<file path="config.mk">
export PLATFORM = asap7
export DESIGN_NAME = decoder_seq
export DESIGN_NICKNAME = d
export VERILOG_FILES = /design/src/rtl/decoder_pkg.sv /design/src/rtl/decoder_rom.sv /design/src/rtl/decoder_seq.sv
export SDC_FILE = /design/constraint.sdc
export NUM_CORES = 1
export LEC_CHECK = 0
export ABC_CLOCK_PERIOD_IN_PS = 280
export BUFFER_PORTS_ARGS = -buffer_cell BUFx4_ASAP7_75t_R
export CORE_ASPECT_RATIO = 0.7
export CORE_UTILIZATION = 55
export CORNER = BC
export CTS_CLUSTER_DIAMETER = 5
export DETAILED_ROUTE_END_ITERATION = 8
export PLACE_DENSITY_LB_ADDON = 0.08
export SYNTH_ARGS = -nofsm -noshare
export SYNTH_HDL_FRONTEND = slang
export SYNTH_HIERARCHICAL = 1
export SYNTH_MINIMUM_KEEP_SIZE = 0
export SYNTH_SLANG_ARGS = --single-unit
</file>
<file path="constraint.sdc">
# times in ps, capacitances in fF
create_clock -name clock -period 280 [get_ports clock]
set_clock_uncertainty 10 [all_clocks]
set_input_delay 42 -clock clock [delete_from_list [all_inputs] [get_ports clock]]
set_output_delay 42 -clock clock [all_outputs]
set_load 0.5 [all_outputs]
</file>
<file path="src/rtl/decoder_pkg.sv">
// rtl/decoder_pkg.sv - shared opcode, control-flag, ALU-op and state definitions for the decoder
package decoder_pkg;

  localparam int OPC_W  = 3;
  localparam int FBASE_W = 6;

  localparam logic [OPC_W-1:0] OP_NOP  = 3'd0;
  localparam logic [OPC_W-1:0] OP_HALT = 3'd1;
  localparam logic [OPC_W-1:0] OP_SET  = 3'd2;
  localparam logic [OPC_W-1:0] OP_COPY = 3'd3;
  localparam logic [OPC_W-1:0] OP_ADDR = 3'd4;
  localparam logic [OPC_W-1:0] OP_ADDV = 3'd5;
  localparam logic [OPC_W-1:0] OP_SUBR = 3'd6;
  localparam logic [OPC_W-1:0] OP_SUBV = 3'd7;

  // Written with flag index 0 as the leftmost character
  localparam logic [FBASE_W-1:0] FLAGS_SET   = 6'b010100;
  localparam logic [FBASE_W-1:0] FLAGS_COPY  = 6'b100110;
  localparam logic [FBASE_W-1:0] FLAGS_ALU_R = 6'b111111;
  localparam logic [FBASE_W-1:0] FLAGS_ALU_V = 6'b110110;

  localparam logic ALU_ADD = 1'b0;
  localparam logic ALU_SUB = 1'b1;

  typedef enum logic [1:0] {
    ST_IDLE,
    ST_ISSUE,
    ST_HALTED,
    ST_TRAP
  } dec_state_t;

endpackage

</file>
<file path="src/rtl/decoder_rom.sv">
// rtl/decoder_rom.sv - combinational opcode to control-word lookup
module decoder_rom
  import decoder_pkg::*;
#(
  parameter int OP_W     = 3,
  parameter int ALU_OP_W = 1,
  parameter int FLAGS_W  = 6
) (
  input  logic [OP_W-1:0]     op,
  output logic [ALU_OP_W-1:0] alu_op,
  output logic                alu_op_we,
  output logic [0:FLAGS_W-1]  flags,
  output logic                is_nop,
  output logic                is_halt,
  output logic                is_illegal
);

  logic op_high;
  assign op_high = (op >> OPC_W) != '0;

  always_comb begin
    alu_op     = '0;
    alu_op_we  = 1'b0;
    flags      = '0;
    is_nop     = 1'b0;
    is_halt    = 1'b0;
    is_illegal = 1'b0;
    if (op_high) begin
      is_illegal = 1'b1;
    end else begin
      case (op[OPC_W-1:0])
        OP_NOP:  is_nop = 1'b1;
        OP_HALT: is_halt = 1'b1;
        OP_SET:  flags[0:FBASE_W-1] = FLAGS_SET;
        OP_COPY: flags[0:FBASE_W-1] = FLAGS_COPY;
        OP_ADDR: begin
          alu_op[0] = ALU_ADD;
          alu_op_we = 1'b1;
          flags[0:FBASE_W-1] = FLAGS_ALU_R;
        end
        OP_ADDV: begin
          alu_op[0] = ALU_ADD;
          alu_op_we = 1'b1;
          flags[0:FBASE_W-1] = FLAGS_ALU_V;
        end
        OP_SUBR: begin
          alu_op[0] = ALU_SUB;
          alu_op_we = 1'b1;
          flags[0:FBASE_W-1] = FLAGS_ALU_R;
        end
        OP_SUBV: begin
          alu_op[0] = ALU_SUB;
          alu_op_we = 1'b1;
          flags[0:FBASE_W-1] = FLAGS_ALU_V;
        end
        default: ;
      endcase
    end
  end

endmodule

</file>
<file path="src/rtl/decoder_seq.sv">
// rtl/decoder_seq.sv - handshaked decoder issuing registered ALU-op and control flags
module decoder_seq
  import decoder_pkg::*;
#(
  parameter int OP_W     = 3,
  parameter int ALU_OP_W = 1,
  parameter int FLAGS_W  = 6,
  parameter int CNT_W    = 16
) (
  input  logic                clock,
  input  logic                reset,
  input  logic [OP_W-1:0]     op,
  input  logic                op_valid,
  output logic                op_ready,
  output logic [ALU_OP_W-1:0] alu_op,
  output logic [0:FLAGS_W-1]  flags,
  output logic                ctrl_valid,
  input  logic                ctrl_ready,
  output logic                halted,
  output logic                illegal,
  output logic [OP_W-1:0]     trap_op,
  output logic [CNT_W-1:0]    retired
);

  dec_state_t state;

  logic [ALU_OP_W-1:0] rom_alu_op;
  logic                rom_alu_op_we;
  logic [0:FLAGS_W-1]  rom_flags;
  logic                rom_nop;
  logic                rom_halt;
  logic                rom_illegal;
  logic                accept;

  decoder_rom #(
    .OP_W     (OP_W),
    .ALU_OP_W (ALU_OP_W),
    .FLAGS_W  (FLAGS_W)
  ) u_rom (
    .op         (op),
    .alu_op     (rom_alu_op),
    .alu_op_we  (rom_alu_op_we),
    .flags      (rom_flags),
    .is_nop     (rom_nop),
    .is_halt    (rom_halt),
    .is_illegal (rom_illegal)
  );

  assign op_ready = (state == ST_IDLE);
  assign accept   = op_valid && op_ready;

  always_ff @(posedge clock) begin
    if (reset) begin
      state      <= ST_IDLE;
      alu_op     <= '0;
      flags      <= '0;
      ctrl_valid <= 1'b0;
      halted     <= 1'b0;
      illegal    <= 1'b0;
      trap_op    <= '0;
      retired    <= '0;
    end else begin
      case (state)
        ST_IDLE: begin
          if (accept) begin
            if (rom_illegal) begin
              state   <= ST_TRAP;
              illegal <= 1'b1;
              trap_op <= op;
            end else if (rom_halt) begin
              state   <= ST_HALTED;
              halted  <= 1'b1;
              retired <= retired + CNT_W'(1);
            end else if (rom_nop) begin
              retired <= retired + CNT_W'(1);
            end else begin
              // set/copy leave the previous ALU op in place
              state      <= ST_ISSUE;
              flags      <= rom_flags;
              ctrl_valid <= 1'b1;
              if (rom_alu_op_we) alu_op <= rom_alu_op;
            end
          end
        end
        ST_ISSUE: begin
          if (ctrl_ready) begin
            state      <= ST_IDLE;
            ctrl_valid <= 1'b0;
            retired    <= retired + CNT_W'(1);
          end
        end
        ST_HALTED: ;
        ST_TRAP:   ;
        default:   state <= ST_IDLE;
      endcase
    end
  end

endmodule

</file>
==> results by group, run 1 <==
Status
  • Outcome: complete, no violations

Timing
  • Worst Hold Margin: 4.57 ps
  • Final cycle utilization of the critical path: 78.8%
  • Final worst path period need: 221 ps
  • Unrepaired setup endpoints after global routing: no
  • Setup slack after layout: 59.5 ps
  • Final Setup Violations: 0
  • Final-report hold violation count: 0
  • F_max: 4530 MHz
  • Slew margin rel.: 58.6%
  • Worst Tran Pin Value: 132 ps
  • Pins over their slew limit: 0
  • Sum of negative setup slack: 0 ps

Synthesis
  • Most frequent cell after synthesis: INVx1
  • Synth top area share: 39.4%
  • Largest cells by area after synthesis: DFFHQNx1 (39%), INVx1 (6.7%), OA211x2 (5.6%)
  • Netlist Area Pre-Place: 22.9 sq um
  • Top_reg_cell synth: DFFHQNx1
  • Syn Area/Cell: 0.121 sq um
  • Synth unique cells: 28
  • Cell accounting for the most synthesized area: DFFHQNx1
  • Ys async rst share: 0%
  • Mapped Nets: 196
  • Commonest cells post-synth: INVx1 (35), DFFHQNx1 (31), OR3x1 (13)
  • Number of synthesized register bits: 31
  • Sequential area share after synthesis: 39.4%
  • Gate Count Post-Synth: 189
  • Ys Warns: 33

Place
  • Port Buffers: 36
  • Dpl ws: 32.8 ps
  • GP Congestion: 0.504
  • DP Cell Count: 251
  • Detail Placement HPWL: 305 um

Detailed routing
  • DR iter-0 viols: 60
  • Drt pass-1 iters: 3
  • Via density: 6.32
  • Drt total wl: 393 um
  • Vias: 1638
  • DRC Markers: 0
  • Final ANT Viol Nets: 0
  • WL per Instance: 1.52 um

Critical path
  • Family with the most delay on the worst path: compound AO/OA/AOI/OAI gates
  • Worst Path Required: 300 ps
  • Crit path buf inv count: 1
  • Worst-path cell chain: INVx1 -> AOI21x1 -> OR5x1 -> OAI21x1 -> OA211x2
  • Worst path max stage delay: 57 ps
  • Crit. End Element: flop
  • Crit Path Class: reg2reg
  • Slowest CP cell: OR5x1
  • Crit path DAT: 241 ps
  • CP Launch Type: flop
  • Worst Path Max Fanout: 9

Clocking
  • TritonCTS Buffers: 5
  • Post-CTS Resized: 0
  • Post-CTS Hold Buffers: 0
  • Max Buffers Root-to-Sink: 2
  • Clock sinks: 31
  • Clock transition at path regs: 21 ps
  • Setup bufs post-CTS: 0
  • TritonCTS clock tree: done
  • CTS Root Cell: BUFx2
  • Number of H-tree levels: 2
  • Worst-Skew Late Latency: 37 ps

Floorplanning
  • Die height: 7.40 um
  • # rows: 19
  • Core Area: 39.3 sq um
  • Die W: 9.72 um
  • I/O Pins: 37
  • Initial Util: 58.3%
  • Die area: 71.9 sq um

Job
  • Max-Cap Viols: 0

Pwr
  • Power Density: 12500 nW/um^2
  • VDD IR max: 0.00352 V
  • Leak: 0.0178 uW

Layout
  • Share of cells above drive strength 1: 38.9%
  • Number of diodes: 0
  • Final Net Count: 227
  • Synth-to-Final Area Change: 19.6%
  • Fin cells: 259

Global route
  • Congestion Overflow GR: 0
  • M2 usage: 16.2%
  • Tot GR Track Use: 7.25%
  • Pin count of the biggest net entering global routing: 30
  • GRT busiest layer: M2
  • Vias in the first global route: 1533
  • First-pass GRT wire length: 660 um
  • M4 Track Usage GR: 3.32%
  • GR M3 Demand/Resource: 12.9%

Hold path
  • HP Class: in2reg
kinds of logic (layout without fill, tap and decap cells):
kind of cell	after synthesis	after routing	synth area share, %
buffers and inverters	49	81	11.3
xor gates and xnor gates	6	6	4.32
AOI/OAI and AO/OA	34	34	16.7
other	1	1	0.191
DFF	31	31	39.4
and+or+nand+nor	68	68	28.1
cells in the final DEF (no fill, tap or decap):
cell type	count
BUFx4	36
AO21x1	6
BUFx2	6
OR5x1	5
OA211x2	11
INVx1	35
NOR2x1	1
AOI22x1	1
OA21x2	4
NOR2x2	1
AOI211x1	1
OR3x1	13
DFFHQNx1	31
NAND2x1	10
AOI21x1	2
OR4x2	1
OR2x2	4
XNOR2x1	2
OR3x4	1
XNOR2x2	4
AND2x2	11
AND3x1	11
TIELOx1	1
OR4x1	7
BUFx4f	2
OR2x6	1
AND3x2	2
INVx2	2
OAI21x1	9
metal layers:
metal | vias to the layer above | wire [um]
M3 | 91 | 175
M2 | 846 | 164
M1 | 678 | -
M6 | 0 | 0
M7 | - | 0
M4 | 23 | 35
M5 | 0 | 18
layout make-up:
class,instances,area [sq um]
Inverter,37,1.65
Tie cell,1,0.0437
Sequential cell,31,9.04
Clock buffer,8,0.671
Tap cell,38,1.11
Multi-Input combinational cell,108,11.3
Timing Repair Buffer,36,3.67
Fill cell,204,11.9
worst paths after layout:
| check | end | cells past startpoint | startpoint | slack, ps |
|---|---|---|---|---|
| setup / recovery | retired[14]$_SDFFE_PP0P_ | 5 | state[0]$_SDFFE_PP0P_ | 59 |
| hold / removal | illegal$_SDFFE_PP0P_ | 2 | reset | 5 |
| setup reg to reg | retired[14]$_SDFFE_PP0P_ | 5 | state[0]$_SDFFE_PP0P_ | 59 |
| hold reg to reg | illegal$_SDFFE_PP0P_ | 1 | illegal$_SDFFE_PP0P_ | 26 |
where the power goes:
| part | switching, uW | internal (uW) |
|---|---|---|
| clock | 56.6 | 45.6 |
| combinational | 27.2 | 31.8 |
| sequential | 5.97 | 176 |
metrics by stage:
stage / instance area (sq um) / utilization [%] / total power (uW)
after floorplan: 22.9 / - / 231
after global placement: 26.8 / 68.1 / 246
after detailed placement: 26.8 / 68.1 / 247
after CTS: 27.4 / 69.8 / 344
after global routing: 27.4 / 69.8 / 352
final: 27.4 / 69.8 / 343
registers in the layout, indices dropped and copies added, names as in the netlist:
name	count
alu_op	1
ctrl_valid	1
flags	6
halted	1
illegal	1
retired	16
state	2
trap_op	3
No activity file was read; power rests on OpenSTA's default activity.
==> run 2: changes to the inputs <==
ABC_CLOCK_PERIOD_IN_PS = 195   (was 280)
CORE_UTILIZATION = 50   (was 55)
clock period = 195 ps   (was 280 ps; I/O delays follow)
==> results by group, run 2 (synthesis results as in run 1) <==
Timing
  • Worst Hold Margin: 2.89 ps
  • Worst Tran Pin Value: 45.7 ps
  • Final Setup Violations: 0
  • Slew margin rel.: 85.7%
  • Pins over their slew limit: 0
  • Final-report hold violation count: 0
  • Unrepaired setup endpoints after global routing: yes
  • Final worst path period need: 192 ps
  • Final cycle utilization of the critical path: 98.7%
  • F_max: 5200 MHz

Layout
  • Commonest cells after routing, fill and taps aside: BUFx4 (36), INVx1 (34), DFFHQNx1 (30), BUFx3 (25), OR3x1 (13)
  • Reg with most FFs: retired
  • Synth-to-Final Area Change: 31.4%
  • Number of diodes: 0
  • Largest register FFs: 16
  • Fin cells: 289
  • Final Net Count: 257
  • Fill count: 254
  • Share of cells above drive strength 1: 46.6%
  • Layout Utilization: 69.4%
  • Most common cell after layout, fill and taps aside: BUFx4
  • Final Instance Area: 30.1 sq um
  • Biggest regs: retired: 16 flops, flags: 6 flops, trap_op: 3 flops

Place
  • DP Cell Count: 281
  • Port Buffers: 36
  • GP Congestion: 0.530
  • Detail Placement HPWL: 333 um
  • DP Area: 29.5 sq um

Critical path
  • R2r setup slk: 3 ps
  • Crit. End Element: flop
  • Crit Path Class: reg2reg
  • Crit. Startpoint: retired[0]$_SDFFE_PP0P_
  • Worst r2r src: retired[0]$_SDFFE_PP0P_
  • CP Launch Type: flop
  • Setup crit end: retired[9]$_SDFFE_PP0P_
  • Worst Path Required: 214 ps
  • R2r endpoint: retired[9]$_SDFFE_PP0P_
  • Worst r2r path cells: 6
  • Worst Path Max Fanout: 7
  • Crit path DAT: 211 ps

Hold path
  • HP Class: in2reg
  • Worst Hold Launch: reset

Detailed routing
  • M3 WL: 184 um
  • Drt total wl: 418 um
  • Highest Signal Layer: M5
  • Via density: 5.98
  • DR iter-0 viols: 35
  • WL per Instance: 1.45 um
  • DRT M2 WL: 179 um
  • Vias: 1729
  • M4 routed wirelength: 38 um
  • Final ANT Viol Nets: 0
  • DRC Markers: 0
  • Drt pass-1 iters: 4

Pwr
  • VDD IR max: 0.00495 V
  • Leak: 0.0213 uW
  • Sequential power share: 53.7%
  • Comb power frac: 22.2%
  • P_sw: 127 uW
  • Power Density: 16000 nW/um^2
  • Clock share of power: 24.0%
  • Pint: 356 uW
  • Switching Share: 26.2%

Clocking
  • CTS Root Cell: BUFx2
  • TritonCTS clock tree: done
  • Clock transition at path regs: 20 ps
  • Clock sinks: 31
  • TritonCTS Buffers: 5
  • Worst-Skew Late Latency: 36 ps
  • Max Buffers Root-to-Sink: 2
  • Number of H-tree levels: 2

Global route
  • Congestion Overflow GR: 0
  • Tot GR Track Use: 7.29%
  • Vias in the first global route: 1720
  • Pin count of the biggest net entering global routing: 18
  • First-pass GRT wire length: 722 um

Floorplanning
  • Die height: 7.67 um
  • Die W: 10.1 um
  • Initial Util: 52.8%
  • Die area: 77.4 sq um
  • Core Area: 43.4 sq um
  • I/O Pins: 37
  • # rows: 20

Status
  • Outcome: complete, no violations

Job
  • Max-Cap Viols: 0
[run 2: cell types whose count changed in the layout (fill, tap and decap cells not counted), sizes merged]
cell  delta
BUF     +28
[run 2: worst max-delay path: stages, from the launching register on]
cell,delay [ps]
DFFHQNx1,40
OR4x1,36
OR2x2,22
OR5x1,29
BUFx6f,17
OAI21x1,9
AND3x2,20
[run 2: metal layers]
| metal | vias to the layer above | GRT usage (%) |
|---|---|---|
| M1 | 738 | - |
| M2 | 883 | 16.3 |
| M3 | 86 | 13.6 |
| M4 | 22 | 3.10 |
| M5 | 0 | 2.92 |
| M6 | 0 | 0 |
| M7 | - | 0 |
[run 2: how the worst min path moves through the flow]
stage | cells after the start | endpoint | slack, ps
3_5_place_dp | 1 | illegal$_SDFFE_PP0P_ | 27
4_1_cts | 3 | illegal$_SDFFE_PP0P_ | 2
6_report | 3 | illegal$_SDFFE_PP0P_ | 3
2_1_floorplan | 1 | illegal$_SDFFE_PP0P_ | 14
3_3_place_gp | 1 | illegal$_SDFFE_PP0P_ | 26
5_1_grt | 3 | illegal$_SDFFE_PP0P_ | 0.8
[run 2: what timing repair did]
| action | in CTS | in global routing |
|---|---|---|
| endpoints found under the setup margin | 0 | 6 |
| gates resized for setup | 0 | 1 |
| endpoints found under the hold margin | 2 | 0 |
| setup buffers | 0 | 1 |
| hold buffers | 1 | 0 |
[run 2: final cells by class]
| cell class | count | area [sq um] | share of cell area (%) |
|---|---|---|---|
| multi-input cells | 108 | 11.3 | 37.3 |
| flip-flops and latches | 31 | 9.05 | 30.0 |
| repair buffers | 66 | 6.52 | 21.6 |
| inverters | 37 | 1.66 | 5.52 |
| well taps | 40 | 1.17 | 3.87 |
| clock buffers | 6 | 0.437 | 1.45 |
| tie cells | 1 | 0.0437 | 0.145 |
[run 2: stage by stage]
stage	total power, uW	setup slack (ps)	TNS (ps)
after floorplan	332	-4.66	-14.9
final	483	2.60	0
after CTS	485	1.50	0
after detailed placement	376	-20.4	-371
after global placement	374	-18.7	-331
after global routing	498	-1.79	-3.78
[run 2: power by group through the flow]
stage          clock network [uW]  registers [uW]  logic [uW]
2_1_floorplan                   0             270        62.6
3_3_place_gp                    0             268         106
3_5_place_dp                    0             269         107
4_1_cts                       118             259         108
5_1_grt                       126             260         112
6_report                      116             260         107
